===== src/rtl/spi_pkg.sv =====
// Shared SPI definitions: master FSM states, bus mode constants and
// a counter-width helper used by the master and its clock generator.
package spi_pkg;

    typedef enum logic [1:0] {
        IDLE,
        LEAD,
        XFER,
        TRAIL
    } spi_state_e;

    localparam logic SPI_CPOL = 1'b0;
    localparam logic SPI_CPHA = 1'b0;

    // Width of a counter holding 0..n-1, never narrower than one bit
    function automatic int unsigned cnt_width(input int unsigned n);
        return (n > 1) ? $clog2(n) : 1;
    endfunction

endpackage


===== src/rtl/spi_sclk_gen.sv =====
// SCLK divider: while run is high, emits one-cycle rise_en/fall_en
// enables alternately, one every CLK_DIV clk cycles, starting with a rise.
module spi_sclk_gen
    import spi_pkg::*;
#(
    parameter int CLK_DIV = 2
) (
    input  logic clk,
    input  logic rst,
    input  logic run,
    output logic rise_en,
    output logic fall_en
);

    localparam int CW = cnt_width(CLK_DIV);
    localparam logic [CW-1:0] LAST = CW'(CLK_DIV - 1);

    logic [CW-1:0] div_cnt;
    logic          phase;
    logic          tick;

    assign tick    = run && (div_cnt == LAST);
    assign rise_en = tick && !phase;
    assign fall_en = tick && phase;

    // Counter and phase restart whenever the FSM leaves the bus idle
    always_ff @(posedge clk) begin
        if (rst || !run) begin
            div_cnt <= '0;
            phase   <= 1'b0;
        end else if (tick) begin
            div_cnt <= '0;
            phase   <= ~phase;
        end else begin
            div_cnt <= div_cnt + 1'b1;
        end
    end

endmodule


===== src/rtl/spi_master.sv =====
// SPI mode 0 master: one DATA_WIDTH word per start pulse, MSB first,
// registered sclk/mosi/cs_n and a one-cycle done strobe with rx_data.
module spi_master
    import spi_pkg::*;
#(
    parameter int DATA_WIDTH = 8,
    parameter int CLK_DIV    = 2
) (
    input  logic                  clk,
    input  logic                  rst,
    input  logic                  start,
    input  logic [DATA_WIDTH-1:0] tx_data,
    output logic                  busy,
    output logic                  done,
    output logic [DATA_WIDTH-1:0] rx_data,
    output logic                  sclk,
    output logic                  mosi,
    input  logic                  miso,
    output logic                  cs_n
);

    localparam int BW = $clog2(DATA_WIDTH) + 1;
    localparam logic [BW-1:0] LAST_BIT = BW'(DATA_WIDTH - 1);

    spi_state_e            state;
    logic [DATA_WIDTH-2:0] tx_sr;
    logic [DATA_WIDTH-1:0] rx_sr;
    logic [BW-1:0]         bit_cnt;
    logic                  run;
    logic                  rise_en;
    logic                  fall_en;

    assign run = (state != IDLE);

    spi_sclk_gen #(
        .CLK_DIV(CLK_DIV)
    ) u_sclk_gen (
        .clk    (clk),
        .rst    (rst),
        .run    (run),
        .rise_en(rise_en),
        .fall_en(fall_en)
    );

    always_ff @(posedge clk) begin
        if (rst) begin
            state   <= IDLE;
            tx_sr   <= '0;
            rx_sr   <= '0;
            bit_cnt <= '0;
            busy    <= 1'b0;
            done    <= 1'b0;
            rx_data <= '0;
            sclk    <= SPI_CPOL;
            mosi    <= 1'b0;
            cs_n    <= 1'b1;
        end else begin
            done <= 1'b0;
            unique case (state)
                IDLE: begin
                    if (start) begin
                        tx_sr   <= tx_data[DATA_WIDTH-2:0];
                        mosi    <= tx_data[DATA_WIDTH-1];
                        cs_n    <= 1'b0;
                        busy    <= 1'b1;
                        bit_cnt <= '0;
                        state   <= LEAD;
                    end
                end
                // The first rise_en closes the setup period and is rise 0
                LEAD: begin
                    if (rise_en) begin
                        sclk  <= 1'b1;
                        rx_sr <= {rx_sr[DATA_WIDTH-2:0], miso};
                        state <= XFER;
                    end
                end
                XFER: begin
                    if (rise_en) begin
                        sclk  <= 1'b1;
                        rx_sr <= {rx_sr[DATA_WIDTH-2:0], miso};
                    end else if (fall_en) begin
                        sclk <= 1'b0;
                        if (bit_cnt == LAST_BIT) begin
                            mosi  <= 1'b0;
                            state <= TRAIL;
                        end else begin
                            bit_cnt <= bit_cnt + 1'b1;
                            mosi    <= tx_sr[DATA_WIDTH-2];
                            tx_sr   <= tx_sr << 1;
                        end
                    end
                end
                // Next divider tick ends the cs_n hold time
                TRAIL: begin
                    if (rise_en) begin
                        cs_n    <= 1'b1;
                        busy    <= 1'b0;
                        done    <= 1'b1;
                        rx_data <= rx_sr;
                        state   <= IDLE;
                    end
                end
                default: state <= IDLE;
            endcase
        end
    end

endmodule


===== config.mk =====
export PLATFORM = ihp-sg13g2
export DESIGN_NAME = spi_master
export DESIGN_NICKNAME = d
export VERILOG_FILES = /design/src/rtl/spi_pkg.sv /design/src/rtl/spi_sclk_gen.sv /design/src/rtl/spi_master.sv
export SDC_FILE = /design/constraint.sdc
export NUM_CORES = 1
export LEC_CHECK = 0
export ABC_AREA = 1
export BUFFER_PORTS_ARGS = -buffer_cell sg13g2_buf_2
export CAP_MARGIN = 20
export CELL_PAD_IN_SITES_DETAIL_PLACEMENT = 0
export CELL_PAD_IN_SITES_GLOBAL_PLACEMENT = 2
export CORE_MARGIN = 25
export CORE_UTILIZATION = 41
export CTS_BUF_LIST = sg13g2_buf_4 sg13g2_buf_8
export DETAILED_ROUTE_END_ITERATION = 8
export PLACE_DENSITY = 0.94
export SETUP_SLACK_MARGIN = 0.3
export SYNTH_ARGS = -nofsm -noshare
export SYNTH_HDL_FRONTEND = slang
export SYNTH_SLANG_ARGS = --single-unit

===== constraint.sdc =====
create_clock -name clk -period 1.5 [get_ports clk]
set_input_delay 0 -clock clk [delete_from_list [all_inputs] [get_ports clk]]
set_output_delay 0 -clock clk [all_outputs]
set_load 0.03 [all_outputs]

===== ihp-sg13g2_excerpts/config.mk =====
# Some lines of ihp-sg13g2/config.mk
# The design's config.mk overrides what is set with ?=.
export DONT_USE_CELLS += \
sg13g2_lgcp_1 \
sg13g2_sighold \
sg13g2_slgcp_1 \
sg13g2_dfrbp_2
export CORE_MARGIN ?= 17.5
export PLACE_DENSITY ?= 0.65
export MIN_ROUTING_LAYER    ?= Metal2
export MAX_ROUTING_LAYER    ?= Metal5

===== ihp-sg13g2_excerpts/tech.lef =====
# Some lines of ihp-sg13g2/lef/sg13g2_tech.lef
LAYER Metal2
  TYPE ROUTING ;
  DIRECTION VERTICAL ;
  PITCH 0.48 ;
  WIDTH 0.20 ;
END Metal2
LAYER Metal3
  TYPE ROUTING ;
  DIRECTION HORIZONTAL ;
  PITCH 0.42 ;
  WIDTH 0.20 ;
END Metal3
LAYER Metal4
  TYPE ROUTING ;
  DIRECTION VERTICAL ;
  PITCH 0.48 ;
  WIDTH 0.20 ;
END Metal4
LAYER Metal5
  TYPE ROUTING ;
  DIRECTION HORIZONTAL ;
  PITCH 0.42 ;
  WIDTH 0.20 ;
END Metal5
# Some lines of ihp-sg13g2/lef/sg13g2_stdcell.lef
SITE CoreSite
  CLASS CORE ;
  SIZE 0.48 BY 3.78 ;
END CoreSite

===== ihp-sg13g2_excerpts/setRC.tcl =====
# Some lines of ihp-sg13g2/setRC.tcl
# kohm/um and pF/um, for estimates until the routed wires are extracted.
set_layer_rc -layer Metal2 -resistance 2.53519E-03 -capacitance 1.69121E-04
set_layer_rc -layer Metal3 -resistance 1.54329E-03 -capacitance 1.82832E-04
set_layer_rc -layer Metal4 -resistance 6.31424E-04 -capacitance 1.66454E-04
set_layer_rc -layer Metal5 -resistance 6.84051E-04 -capacitance 8.57431E-05
set_wire_rc -signal -resistance 2.07259E-03 -capacitance 1.73072E-04
set_wire_rc -clock -resistance 2.48603E-03 -capacitance 1.44812E-04

===== ihp-sg13g2_excerpts/cells.lib =====
/* An excerpt, not the whole library; the values are those that the flow read. It holds, for a
   selection of cell families, the type with the most instances after synthesis of run 1. Some cells
   of the worst setup path after synthesis of run 1 are included. Some of that path's arcs have
   their delay table, with only the index points near the path's slews and loads. Everything else is
   left out. */
/* ihp-sg13g2/lib/sg13g2_stdcell_typ_1p20V_25C.lib */
library (sg13g2_stdcell_typ_1p20V_25C) {
  delay_model : table_lookup;
  capacitive_load_unit (1,pf);
  leakage_power_unit : "1pW";
  time_unit : "1ns";
  voltage_unit : "1V";
  nom_temperature : 25;
  nom_voltage : 1.2;
  operating_conditions (sg13g2_stdcell_typ_1p20V_25C) {
    process : 1;
    temperature : 25;
    voltage : 1.2;
  }
  lu_table_template (TIMING_DELAY_7x7ds1) {
    variable_1 : input_net_transition;
    variable_2 : total_output_net_capacitance;
  }
  cell (sg13g2_a21oi_1) {
    area : 9.072;
    pin (Y) {
      direction : "output";
      function : "!((A1*A2)+B1)";
      max_capacitance : 0.3;
      timing () {
        related_pin : "A2";
        timing_sense : negative_unate;
        timing_type : combinational;
        cell_rise (TIMING_DELAY_7x7ds1) {
          index_1 ("0.0186, 0.0966");
          index_2 ("0.001, 0.0234, 0.039");
          values ( \
            "0.0549455, 0.186451, 0.276798", \
            "0.0831245, 0.219637, 0.310125" \
          );
        }
      }
    }
    pin (A1) {
      direction : "input";
      capacitance : 0.00301392;
    }
    pin (A2) {
      direction : "input";
      capacitance : 0.00304949;
    }
    pin (B1) {
      direction : "input";
      capacitance : 0.00287829;
    }
  }
  cell (sg13g2_buf_4) {
    area : 14.5152;
    pin (X) {
      direction : "output";
      function : "A";
      max_capacitance : 1.2;
      timing () {
        related_pin : "A";
        timing_sense : positive_unate;
        timing_type : combinational;
        cell_fall (TIMING_DELAY_7x7ds1) {
          index_1 ("0.0186, 0.0966");
          index_2 ("0.001, 0.0936, 0.156");
          values ( \
            "0.0624446, 0.126646, 0.162059", \
            "0.0998451, 0.165055, 0.200625" \
          );
        }
      }
    }
    pin (A) {
      direction : "input";
      capacitance : 0.00370215;
    }
  }
  cell (sg13g2_dfrbpq_1) {
    area : 48.9888;
    cell_leakage_power : 510.516;
    pin (Q) {
      direction : "output";
      function : "IQ";
      max_capacitance : 0.3;
    }
    pin (CLK) {
      direction : "input";
      capacitance : 0.00276968;
    }
    pin (D) {
      direction : "input";
      capacitance : 0.00141962;
    }
    pin (RESET_B) {
      direction : "input";
      capacitance : 0.00508666;
    }
    ff (IQ,IQN) {
      clear : "RESET_B'";
      clocked_on : "CLK";
      next_state : "D";
    }
  }
  cell (sg13g2_inv_1) {
    area : 5.4432;
    pin (Y) {
      direction : "output";
      function : "!(A)";
      max_capacitance : 0.3;
      timing () {
        related_pin : "A";
        timing_sense : negative_unate;
        timing_type : combinational;
        cell_rise (TIMING_DELAY_7x7ds1) {
          index_1 ("0.0186, 0.0966, 0.174");
          index_2 ("0.001, 0.0234");
          values ( \
            "0.0205647, 0.0848969", \
            "0.0398334, 0.127379", \
            "0.0494593, 0.16103" \
          );
        }
      }
    }
    pin (A) {
      direction : "input";
      capacitance : 0.00286745;
    }
  }
  cell (sg13g2_nand2_1) {
    area : 7.2576;
    cell_leakage_power : 81.2456;
    pin (Y) {
      direction : "output";
      function : "!(A*B)";
      max_capacitance : 0.3;
    }
    pin (A) {
      direction : "input";
      capacitance : 0.00288593;
    }
    pin (B) {
      direction : "input";
      capacitance : 0.00297812;
    }
  }
  cell (sg13g2_nand3_1) {
    area : 9.072;
    pin (Y) {
      direction : "output";
      function : "!(A*B*C)";
      max_capacitance : 0.3;
      timing () {
        related_pin : "B";
        timing_sense : negative_unate;
        timing_type : combinational;
        cell_fall (TIMING_DELAY_7x7ds1) {
          index_1 ("0.0186, 0.0966, 0.174");
          index_2 ("0.001, 0.0234, 0.039");
          values ( \
            "0.0533148, 0.188643, 0.281644", \
            "0.0793009, 0.223065, 0.316535", \
            "0.0964369, 0.254611, 0.349713" \
          );
        }
      }
    }
    pin (A) {
      direction : "input";
      capacitance : 0.00287977;
    }
    pin (B) {
      direction : "input";
      capacitance : 0.00300949;
    }
    pin (C) {
      direction : "input";
      capacitance : 0.00297917;
    }
  }
  cell (sg13g2_nor2_1) {
    area : 7.2576;
    cell_leakage_power : 82.9235;
    pin (Y) {
      direction : "output";
      function : "!(A+B)";
      max_capacitance : 0.3;
    }
    pin (A) {
      direction : "input";
      capacitance : 0.00304068;
    }
    pin (B) {
      direction : "input";
      capacitance : 0.00291906;
    }
  }
  cell (sg13g2_o21ai_1) {
    area : 9.072;
    pin (Y) {
      direction : "output";
      function : "!((A1+A2)*B1)";
      max_capacitance : 0.3;
      timing () {
        related_pin : "A2";
        timing_sense : negative_unate;
        timing_type : combinational;
        cell_rise (TIMING_DELAY_7x7ds1) {
          index_1 ("0.0186, 0.0966");
          index_2 ("0.001, 0.0234");
          values ( \
            "0.0584838, 0.216364", \
            "0.0878974, 0.251992" \
          );
        }
      }
    }
    pin (A1) {
      direction : "input";
      capacitance : 0.00337155;
    }
    pin (A2) {
      direction : "input";
      capacitance : 0.0033406;
    }
    pin (B1) {
      direction : "input";
      capacitance : 0.00320963;
    }
  }
}

* The excerpt's cells in the synthesized netlist of run 1
** Cells by type
- dfrbpq_1 :: count 36, total area 1763.6 sq um
- nor2_1 :: count 30, total area 217.7 sq um
- nand2_1 :: count 27, total area 196.0 sq um
- inv_1 :: count 27, total area 147.0 sq um
- o21ai_1 :: count 20, total area 181.4 sq um
- a21oi_1 :: count 19, total area 172.4 sq um
- nand3_1 :: count 13, total area 117.9 sq um
- buf_4 :: count 2, total area 29.0 sq um
- types not in the excerpt (12) :: count 35, total area 328.4 sq um
- total :: count 209, total area 3153.4 sq um

* Slew, load and delay along the worst setup path after synthesis of run 1
Ideal clock, no wire load.
** Start of the path
- Path kind :: register to register
- Clock arrival at the launching flip-flop :: 0.0000 ns
** Arc by arc
- dfrbpq_1 :: timing arc CLK->Q, transitions rise->fall, input slew 0.0000 ns, fanout 1, load 0.0036 pF, cell delay 0.1515 ns, arrival at the output 0.1515 ns
- buf_4 :: timing arc A->X, transitions fall->fall, input slew 0.0218 ns, fanout 8, load 0.0297 pF, cell delay 0.0839 ns, arrival at the output 0.2355 ns
- inv_1 :: timing arc A->Y, transitions fall->rise, input slew 0.0374 ns, fanout 1, load 0.0057 pF, cell delay 0.0398 ns, arrival at the output 0.2753 ns
- nand2_2 :: timing arc A->Y, transitions rise->fall, input slew 0.0347 ns, fanout 4, load 0.0110 pF, cell delay 0.0551 ns, arrival at the output 0.3304 ns
- o21ai_1 :: timing arc A2->Y, transitions fall->rise, input slew 0.0475 ns, fanout 3, load 0.0089 pF, cell delay 0.1257 ns, arrival at the output 0.4561 ns
- buf_2 :: timing arc A->X, transitions rise->rise, input slew 0.1266 ns, fanout 10, load 0.0315 pF, cell delay 0.1507 ns, arrival at the output 0.6068 ns
- nand3_1 :: timing arc B->Y, transitions rise->fall, input slew 0.0766 ns, fanout 1, load 0.0030 pF, cell delay 0.0853 ns, arrival at the output 0.6921 ns
- a21oi_1 :: timing arc A2->Y, transitions fall->rise, input slew 0.0586 ns, fanout 1, load 0.0014 pF, cell delay 0.0718 ns, arrival at the output 0.7639 ns
** End of the path
- Data arrival time :: 0.7639 ns
- Required time :: 1.3770 ns
- Slack :: 0.6131 ns

==> summary.md, run 1 <==
| Metric | Value |
|---|---|
| Syn. warnings | 1 |
| Vias/cell | 4.98 |
| Pin count of the biggest net entering global routing | 9 |
| CP Max Fanout | 8 |
| Mux cell area share after synthesis | 0% |
| Reg2Reg Capture Point | bit_cnt[2]$_SDFFE_PP0P_ |
| Synth Instances | 209 |
| Clock Latency Late Sink | 0.23 ns |
| Clock power share | 20.4% |
| Sw Pwr | 0.000447 W |
| Final nets | 300 |
| Min-Delay Endpoint | busy$_SDFFE_PP0P_ |
| Fin crit period | 1.13 ns |
| Final hold violation count | 0 |
| Ys flop type | dfrbpq_1 |
| Synthesized flop and latch total | 36 |
| Antenna cells | 0 |
| Detailed Route Iter0 Violations | 60 |
| Worst-margin pin slew | 0.223 ns |
| Post-synth top area share | 55.9% |
| Max-fanout violation count | 0 |
| Buffers added on ports | 24 |
| Die Y | 138 um |
| Final Skew | 0.00476 ns |
| RSZ-0062 raised after global routing | true |
| Metal4 wire length | 20 um |
| Worst slack at placement | 0.297 ns |
| Endpoint class of the critical path | register |
| CTS tree | built |
| Highest metal used | Metal4 |
| Cell Int Power | 0.00176 W |
| Cts bufs inserted | 9 |
| Fraction of layout cells with a size suffix above 1 | 14.8% |
| Cell taking the most area after synthesis | dfrbpq_1 |
| Initial cell density of the core | 43.6% |
| Post-Route Utilization | 53.5% |
| Final setup fails | 0 |
| Leak | 223 nW |
| Hold path start | start |
| Number of global-route vias before repair | 1,460 |
| Area share of xor/xnor cells in the synthesized design | 0.460% |
| Critical Path RT | 1.61 ns |
| Outcome | finished, final reports clean |
| Sw Share | 20.2% |
| Pwr/cell area | 571 mW/mm^2 |
| Launching point of the worst reg2reg path | state[1]$_SDFFE_PP0P_ |
| Area growth syn-to-layout | 22.6% |
| Internal reg-to-reg setup slack | 0.37 ns |
| Critical Path AT | 1.24 ns |
| Most common cell in the netlist | dfrbpq_1 |
| Top Ports | 25 |
| Worst hold path cell count | 5 |
| TNS Setup | 0 ns |
| Final Max Tran Viols | 0 |
| Worst hold path class | input pin to register |
| Routed Antenna Nets | 0 |
| Worst reg2reg path depth | 7 |
| CORE AREA | 0.00722 sq mm |
| First-pass GRT wire length | 8570 um |
| Complex-gate fraction of the synthesized area | 12.0% |
| Tot GR Track Use | 4.04% |
| Setup CP Type | register to register |
| Initial DRT Pass Iterations | 4 |
| WL per Instance | 18.2 um |
| Syn Std Cell Area | 0.00315 sq mm |
| Setup ws final | 0.374 ns |
| Register share of total power | 66.3% |
| CP startpoint kind | register |
| Cells taking the most area after synthesis | dfrbpq_1 (56%), nor2_1 (6.9%), nand2_1 (6.2%) |
| H-Tree Depth | 3 |
| Synth unique cells | 20 |
| Initial antenna violation count | 0 |
| Top cell types by occurrence after synthesis | dfrbpq_1 (36), nor2_1 (30), inv_1 (27), nand2_1 (27), o21ai_1 (20) |
| Worst-path clk slew | 0.04 ns |
| Multi-input gate area | 0.00115 sq mm |
| Metal3 WL | 2420 um |
| Relative slew slack | 91.1% |
| TAP cells | 0 |
| Peak supply drop | 3.51 mV |
| Post-DP HPWL | 4070 um |
| CTS root buffer | buf_4 |
| Metal2 Wirelength | 2830 um |
| Largest family of logic cells by synthesized area | simple AND/OR/NAND/NOR gates |
| Register area | 0.00176 sq mm |
| Simple-gate share of the synthesized area | 24.1% |
| Die area | 0.0190 sq mm |
| FILL cells | 435 |
| Hold_ws | 0.0425 ns |
| Row cnt | 22 |
| DR DRC count | 0 |
| Max-capacitance violation count | 0 |
| Sink Count | 36 |
| Worst-case clock buffer depth | 2 |
| Max Fclk | 888 MHz |
| Die Wd | 138 um |
| Vias | 1,445 |
| Total grt overflow | 0 |
| Final period util | 75.1% |
| GPL Wtd Cong | 0.463 |
| WL final | 5270 um |
| Comb power frac | 13.2% |
| Post-synthesis sequential area ratio | 55.9% |
| Mean Syn Cell Area | 15.1 sq um |
[through the flow]
step	instances	total power, W	area [sq um]
after floorplan	244	0.00169	3410
after global placement	269	0.00176	3610
after detailed placement	269	0.00176	3610
after CTS	286	0.00222	3830
after global routing	290	0.00232	3870
final	290	0.00221	3870
[power by group through the flow]
stage	Sequential (W)	Combinational [W]	Clock [W]
floorplan	0.00147	0.000216	0
global placement	0.00148	0.000279	0
detailed placement	0.00148	0.000279	0
CTS	0.00146	0.000287	0.000466
global route	0.00147	0.000334	0.000512
finish	0.00146	0.000292	0.000451
[layer usage]
metal	vias to the layer above	track usage, %
Metal1	814	-
Metal3	10	6.63
Metal5	-	0
Metal2	621	9.90
Metal4	0	0
[cell type report]
| class | count | area share (%) |
|---|---|---|
| Sequential cell | 36 | 45.6 |
| Multi-Input combinational cell | 136 | 29.8 |
| Timing Repair Buffer | 41 | 9.95 |
| Tie cell | 36 | 6.76 |
| Inverter | 28 | 3.99 |
| Clock buffer | 9 | 3.38 |
| Clock inverter | 4 | 0.563 |
[registers in the layout, summed over array words and instances (netlist names)]
name and count:
u_sclk_gen.phase 1, cs_n 1, u_sclk_gen.div_cnt 1, rx_data 8
done 1, mosi 1, bit_cnt 4, tx_sr 7
rx_sr 8, sclk 1, busy 1, state 2
[worst max path at each step]
stage	endpoint	slack, ns	startpoint	cells after the start
after floorplan	bit_cnt[1]$_SDFFE_PP0P_	0.61	state[0]$_SDFFE_PP0P_	7
after global placement	bit_cnt[2]$_SDFFE_PP0P_	0.30	u_sclk_gen.phase$_SDFFE_PP0P_	6
after detailed placement	bit_cnt[2]$_SDFFE_PP0P_	0.30	state[1]$_SDFFE_PP0P_	6
after CTS	rx_data[3]$_SDFFE_PP0P_	0.32	u_sclk_gen.div_cnt$_SDFF_PP0_	7
after global routing	tx_sr[4]$_SDFFE_PP0P_	0.28	state[1]$_SDFFE_PP0P_	7
final	bit_cnt[2]$_SDFFE_PP0P_	0.37	state[1]$_SDFFE_PP0P_	7
[critical path, stage by stage, from the launching register on]
cell and delay, ns:
dfrbpq_1 0.28, nand2_2 0.14, o21ai_1 0.13, buf_2 0.12, buf_2 0.14, nand3_1 0.10, nand2_1 0.06, nor2_1 0.04
[cells in the final DEF, fill, tap and decap left out, drive strengths merged]
cell type	synthesis	routed
buf	8	46
dfrbpq	36	36
tiehi	1	36
nor2	33	33
inv	28	32
nand2	29	29
o21ai	20	20
a21oi	19	19
nand3	13	13
nor2b	12	12
nor3	6	6
dlygate4sd3	0	4
xor2	1	1
a21o	1	1
a22oi	1	1
nand2b	1	1
[logic make-up (layout without fill, tap and decap cells)]
kind of cell              count (synthesis)  in the layout
AOI/OAI and AO/OA                        41             41
xor gates and xnor gates                  1              1
buffers and inverters                    36             82
DFF                                      36             36
other                                     1             36
and+or+nand+nor                          94             94
[timing repair]
| action | 4_1_cts | 5_1_grt |
|---|---|---|
| hold buffers | 4 | 0 |
| pin swaps | 0 | 1 |
| setup buffers | 0 | 4 |
| endpoints found under the setup margin | 5 | 19 |
| gates cloned | 0 | 0 |
| endpoints found under the hold margin | 8 | 0 |
| gates resized for setup | 1 | 2 |
Power figures use the tool's default switching activity.
==> inputs of run 2 (changes only) <==
Settings changed: CORE_UTILIZATION 41 to 38, PLACE_DENSITY 0.94 to 0.88.
Clock period 1.5 ns to 1.1 ns, I/O delays scaled along.
==> summary.md, run 2 (same netlist as run 1, synthesis figures left out) <==
| Metric | Value |
|---|---|
| Outcome | finished, final reports clean |
| RSZ-0062 raised after global routing | true |
| Area growth syn-to-layout | 34.3% |
| Sink Count | 36 (unchanged) |
| Worst-case clock buffer depth | 2 (unchanged) |
| WL per Instance | 18.2 um (+0.36%) |
| CP Max Fanout | 8 (unchanged) |
| Pin count of the biggest net entering global routing | 9 (unchanged) |
| WL final | 5820 um (+10%) |
| Worst-path clk slew | 0.05 ns (about the same) |
| Vias/cell | 4.83 (-3.1%) |
| CP startpoint kind | register |
| Final period util | 89.6% (+15 points) |
| Pwr/cell area | 745 mW/mm^2 (+30%) |
| Initial DRT Pass Iterations | 4 (unchanged) |
| First-pass GRT wire length | 9210 um (+7.5%) |
| Critical Path AT | 1.10 ns (-0.14 ns) |
| Antenna cells | 0 (unchanged) |
| Buffers added on ports | 24 (unchanged) |
| Worst hold path class | input pin to register |
| Final Max Tran Viols | 0 (unchanged) |
| Top Ports | 25 (unchanged) |
| Total grt overflow | 0 (unchanged) |
| TAP cells | 0 (unchanged) |
| Leak | 239 nW (+7.1%) |
| Row cnt | 23 (+4.5%) |
| Critical Path RT | 1.21 ns (-0.40 ns) |
| Most common cell after layout, fill and taps aside | tiehi |
| Worst-margin pin slew | 0.195 ns (-0.0288 ns) |
| H-Tree Depth | 3 (unchanged) |
| Most frequent cells in the layout | tiehi (36), inv_1 (32), dfrbpq_1 (30), buf_2 (30), nor2_1 (27) |
| Worst reg2reg path depth | 7 (unchanged) |
| Final nets | 326 (+8.7%) |
| Endpoint class of the critical path | register |
| Cts bufs inserted | 9 (unchanged) |
| Metal2 Wirelength | 3080 um (+8.8%) |
| GPL Wtd Cong | 0.474 (+2.5%) |
| Metal3 WL | 2600 um (+7.5%) |
| Final Skew | 0.00944 ns (+0.00468 ns) |
| Die Y | 141 um (+2.5%) |
| Max-fanout violation count | 0 (unchanged) |
| Die area | 0.0199 sq mm (+5.0%) |
| Peak supply drop | 5.63 mV (+61%) |
| Relative slew slack | 92.2% (+1.1 points) |
| DR DRC count | 0 (unchanged) |
| CORE AREA | 0.00785 sq mm (+8.6%) |
| Max-capacitance violation count | 0 (unchanged) |
| Metal4 wire length | 139 um (+600%) |
| CTS root buffer | buf_4 |
| CTS tree | built |
| Detailed Route Iter0 Violations | 88 (+47%) |
| Clock Latency Late Sink | 0.23 ns (about the same) |
| Top Registers | rx_data: 8 flops, rx_sr: 8 flops, tx_sr: 7 flops |
| Initial antenna violation count | 0 (unchanged) |
| Highest metal used | Metal4 |
| Fraction of layout cells with a size suffix above 1 | 23.2% (+8.4 points) |
| Final hold violation count | 0 (unchanged) |
| Number of global-route vias before repair | 1,521 (+4.2%) |
| Max Fclk | 1010 MHz (+14%) |
| Vias | 1,540 (+6.6%) |
| Fin crit period | 0.985 ns (-0.141 ns) |
| Setup CP Type | register to register |
| Routed Antenna Nets | 0 (unchanged) |
| Tot GR Track Use | 4.26% (+0.22 points) |
| Post-Route Utilization | 54.0% (+0.46 points) |
| Worst hold path cell count | 3 (-2) |
| Die Wd | 141 um (+2.5%) |
| Post-DP HPWL | 4120 um (+1.3%) |
| FILL cells | 487 (+12%) |
| Final setup fails | 0 (unchanged) |
| Initial cell density of the core | 40.2% (-3.5 points) |
| TNS Setup | 0 ns (unchanged) |
[run 2: cell count changes in the layout (fill, tap and decap cells not counted), moves of 3 or more]
| cell | previous run | this run |
|---|---|---|
| buf_1 | 9 | 26 |
| nand2_1 | 27 | 18 |
| buf_4 | 9 | 12 |
| dfrbpq_1 | 36 | 30 |
| nor2_2 | 3 | 6 |
| buf_8 | 0 | 4 |
| nor2_1 | 30 | 27 |
| dfrbpq_2 | 0 | 6 |
| nand2_2 | 2 | 11 |
[run 2: final timing paths]
path | endpoint | slack, ns | start
hold / removal | done$_SDFF_PP0_ | 0.02 | rst
setup / recovery | bit_cnt[2]$_SDFFE_PP0P_ | 0.11 | state[1]$_SDFFE_PP0P_
setup reg to reg | bit_cnt[2]$_SDFFE_PP0P_ | 0.11 | state[1]$_SDFFE_PP0P_
hold reg to reg | u_sclk_gen.div_cnt$_SDFF_PP0_ | 0.29 | u_sclk_gen.div_cnt$_SDFF_PP0_
[run 2: repair_timing]
item	in CTS	in global routing
pin swaps	8	5
setup endpoints to repair	33	36
gates resized for setup	20	8
hold buffers	4	0
hold endpoints to repair	7	0
setup buffers	19	2
[run 2: metal layers]
layer	vias to the layer above	global-route usage, %
Metal2	639	10.3
Metal5	-	0
Metal3	28	7.11
Metal4	0	0
Metal1	873	-
[run 2: final cells by class]
type	count	area [sq um]	share of cell area [%]
tie cells	36	261	6.17
clock buffers	9	131	3.08
multi-input cells	136	1200	28.4
flip-flops and latches	36	1770	41.9
clock inverters	7	38.1	0.900
inverters	28	161	3.81
repair buffers	67	664	15.7
[run 2: power breakdown]
part | switching [W] | internal, W
logic | 0.000285 | 0.000222
clock network | 0.000328 | 0.000319
registers | 0.0000607 | 0.00194
[run 2: through the flow]
step | hold WS [ns] | setup WS (ns) | std cells | area [sq um] | total power, W
after global placement | 0.190 | 0.101 | 278 | 3730 | 0.00244
after global routing | 0.0166 | 0.0602 | 319 | 4230 | 0.00331
after floorplan | 0.0527 | 0.229 | 244 | 3450 | 0.00233
final | 0.0235 | 0.115 | 319 | 4230 | 0.00316
after detailed placement | 0.196 | 0.0929 | 278 | 3730 | 0.00244
after CTS | 0.0137 | 0.173 | 317 | 4190 | 0.00316
[run 2: worst max-delay path: stages, from the launching register on]
cell,delay (ns)
dfrbpq_2,0.24
nand2_2,0.09
o21ai_1,0.16
buf_2,0.14
buf_8,0.09
nand3_1,0.06
nand2_1,0.05
nor2_1,0.04
==> inputs of run 3 (changes only) <==
Settings changed: ABC_AREA 1 to 0, CORE_UTILIZATION 38 to 42, PLACE_DENSITY 0.88 to 0.93.
Clock period 1.1 ns to 1.2 ns, I/O delays scaled along.
==> summary.md, run 3 <==
| Metric | Value |
|---|---|
| Outcome | finished, final reports clean |
| Critical Path RT | 1.28 ns (+0.07 ns) |
| Fin area | 0.00414 sq mm (-2.2%) |
| Initial cell density of the core | 43.8% (+3.7 points) |
| Initial antenna violation count | 0 (unchanged) |
| Most common cell after layout, fill and taps aside | tiehi |
| Metal4 wire length | 206 um (+48%) |
| Max stage delay on crit path | 0.20 ns (-0.04 ns) |
| Top Registers | rx_data: 8 flops, rx_sr: 8 flops, tx_sr: 7 flops |
| Number of global-route vias before repair | 1,502 (-1.2%) |
| Syn Std Cell Area | 0.00312 sq mm (-1.2%) |
| Area of placed instances | 0.00362 sq mm (-2.9%) |
| CTS tree | built |
| Syn. warnings | 1 (unchanged) |
| Vias/cell | 5.17 (+7.1%) |
| WL per Instance | 19.5 um (+7.0%) |
| Clock power share | 23.0% (+2.5 points) |
| DR DRC count | 0 (unchanged) |
| Post-synth top area share | 56.6% (+0.68 points) |
| Setup CP Type | register to register |
| Routed Antenna Nets | 0 (unchanged) |
| Cts bufs inserted | 9 (unchanged) |
| Max Fclk | 1040 MHz (+2.1%) |
| Leak | 200 nW (-16%) |
| Relative slew slack | 93.2% (+0.93 points) |
| Final period util | 80.4% (-9.1 points) |
| Sw Share | 16.2% (-5.1 points) |
| Pin count of the biggest net entering global routing | 9 (unchanged) |
| Worst slack at placement | 0.0837 ns (-0.00922 ns) |
| Peak supply drop | 6.79 mV (+21%) |
| Worst path slowest cell | dfrbpq_2 |
| Detailed Route Iter0 Violations | 146 (+66%) |
| Post-synthesis sequential area ratio | 56.6% (+0.68 points) |
| Vias | 1,474 (-4.3%) |
| First-pass GRT wire length | 8890 um (-3.4%) |
| Sink Count | 36 (unchanged) |
| Max-capacitance violation count | 0 (unchanged) |
| Mean Syn Cell Area | 16.7 sq um (+11%) |
| Hold_ws | 0.0185 ns (-0.00499 ns) |
| Synth Instances | 186 (-11%) |
| CTS root buffer | buf_4 |
| Fraction of layout cells with a size suffix above 1 | 22.8% (-0.39 points) |
| RSZ-0062 raised after global routing | true |
| Die Wd | 136 um (-3.5%) |
| Row cnt | 22 (-4.3%) |
| Final nets | 295 (-9.5%) |
| Worst-case clock buffer depth | 2 (unchanged) |
| Antenna cells | 0 (unchanged) |
| Most frequent CP cell | o21ai_1 |
| H-Tree Depth | 3 (unchanged) |
| Worst-path clk slew | 0.04 ns (about the same) |
| Cells taking the most area after synthesis | dfrbpq_1 (57%), nand2_1 (6.8%), a21oi_1 (6.1%) |
| Die area | 0.0185 sq mm (-6.9%) |
| Final Max Tran Viols | 0 (unchanged) |
| Buffers added on ports | 24 (unchanged) |
| Top Ports | 25 (unchanged) |
| Post-DP HPWL | 3970 um (-3.6%) |
| Sw Pwr | 0.000396 W (-41%) |
| Worst hold path class | input pin to register |
| Metal2 Wirelength | 3130 um (+1.7%) |
| Ys flop type | dfrbpq_1 |
| Worst-margin pin slew | 0.171 ns (-0.0233 ns) |
| WP buf/inv | 1 (-1) |
| Cell taking the most area after synthesis | dfrbpq_1 |
| TNS Setup | 0 ns (unchanged) |
| GPL Wtd Cong | 0.450 (-5.2%) |
| Cell Int Power | 0.00205 W (-17%) |
| CP startpoint kind | register |
| Clock Latency Late Sink | 0.22 ns (about the same) |
| Synthesized flop and latch total | 36 (unchanged) |
| Most common cell in the netlist | dfrbpq_1 |
| Worst path top cell family by delay | compound AO/OA/AOI/OAI gates |
| Final hold violation count | 0 (unchanged) |
| Die Y | 136 um (-3.5%) |
| Tot GR Track Use | 4.42% (+0.16 points) |
| CORE AREA | 0.00711 sq mm (-9.4%) |
| FILL cells | 414 (-15%) |
| TAP cells | 0 (unchanged) |
| Fin crit period | 0.965 ns (-0.0201 ns) |
| Critical Path AT | 1.04 ns (-0.06 ns) |
| Max-fanout violation count | 0 (unchanged) |
| Setup ws final | 0.235 ns (+0.120 ns) |
| Final Skew | 0.00435 ns (-0.00508 ns) |
| Synth unique cells | 23 (+15%) |
| Total grt overflow | 0 (unchanged) |
| Worst-path cell chain | nand3_1 > o21ai_1 > o21ai_1 > buf_2 > a221oi_1 |
| Register share of total power | 69.0% (+5.6 points) |
| Most frequent cells in the layout | tiehi (36), dfrbpq_1 (30), buf_2 (26) |
| CP Max Fanout | 7 (-1) |
| Initial DRT Pass Iterations | 4 (unchanged) |
| Metal3 WL | 2220 um (-15%) |
| Endpoint class of the critical path | register |
| Top cell types by occurrence after synthesis | dfrbpq_1 (36), nand2_1 (29), a21oi_1 (21), nand2b_1 (20), nor2_1 (15) |
| Final setup fails | 0 (unchanged) |
| WL final | 5570 um (-4.4%) |
| Area growth syn-to-layout | 32.9% |
| Comb power frac | 7.9% (-8.2 points) |
| Pwr/cell area | 591 mW/mm^2 (-21%) |
## run 3: through the flow
stage / cells / util, % / total power (W)
2_1_floorplan: 221 / - / 0.00181
3_3_place_gp: 251 / 50.9 / 0.00186
3_5_place_dp: 251 / 50.9 / 0.00186
4_1_cts: 278 / 56.2 / 0.00246
5_1_grt: 285 / 58.3 / 0.00255
6_report: 285 / 58.3 / 0.00245
## run 3: cell type report
cell class / count / area, sq um / share of cell area [%]
tie: 36 / 261 / 6.31
clock buffer: 9 / 131 / 3.16
multi-input combinational: 131 / 1250 / 30.2
clock inverter: 4 / 21.8 / 0.526
inverter: 5 / 27.2 / 0.657
timing repair buffer: 64 / 675 / 16.3
sequential: 36 / 1770 / 42.9
## run 3: cells by family after synthesis
group | Yosys count | synth area share [%]
AO/OA/AOI/OAI | 47 | 15.9
XOR/XNOR | 2 | 0.932
buffers and inverters | 18 | 4.54
flip-flops | 36 | 56.6
other | 1 | 0.233
AND/OR/NAND/NOR | 82 | 21.8
## run 3: worst min-delay path: stages
cell and delay [ns]:
buf_2 0.06, o21ai_1 0.08, a221oi_1 0.06
## run 3: layer usage
metal / global-route usage [%] / up-vias / share of wire, %
Metal1: - / 823 / -
Metal5: 0 / - / 0.072
Metal3: 6.56 / 37 / 40
Metal4: 0 / 2 / 3.7
Metal2: 11.7 / 612 / 56
## run 3: final timing paths
| kind | from | to | slack [ns] | cells past startpoint |
|---|---|---|---|---|
| max | bit_cnt[1]$_SDFFE_PP0P_ | tx_sr[3]$_SDFFE_PP0P_ | 0.23 | 5 |
| min | tx_data[5] | tx_sr[5]$_SDFFE_PP0P_ | 0.02 | 3 |
| max reg2reg | bit_cnt[1]$_SDFFE_PP0P_ | tx_sr[3]$_SDFFE_PP0P_ | 0.23 | 5 |
| min reg2reg | rx_data[6]$_SDFFE_PP0P_ | rx_data[6]$_SDFFE_PP0P_ | 0.30 | 2 |
## run 3: power by group through the flow
stage | Sequential [W] | Combinational (W) | Clock [W]
2_1_floorplan | 0.00171 | 0.000105 | 0
6_report | 0.00169 | 0.000194 | 0.000563
5_1_grt | 0.00169 | 0.000214 | 0.000644
4_1_cts | 0.00169 | 0.000180 | 0.000593
3_3_place_gp | 0.00170 | 0.000157 | 0
3_5_place_dp | 0.00170 | 0.000155 | 0
## run 3: timing repair
item                       4_1_cts  5_1_grt
hold endpoints to repair         7        0
resized for setup               21       15
pin swaps                        9       18
setup endpoints to repair       30       30
setup buffers                   10        7
hold buffers                     4        0
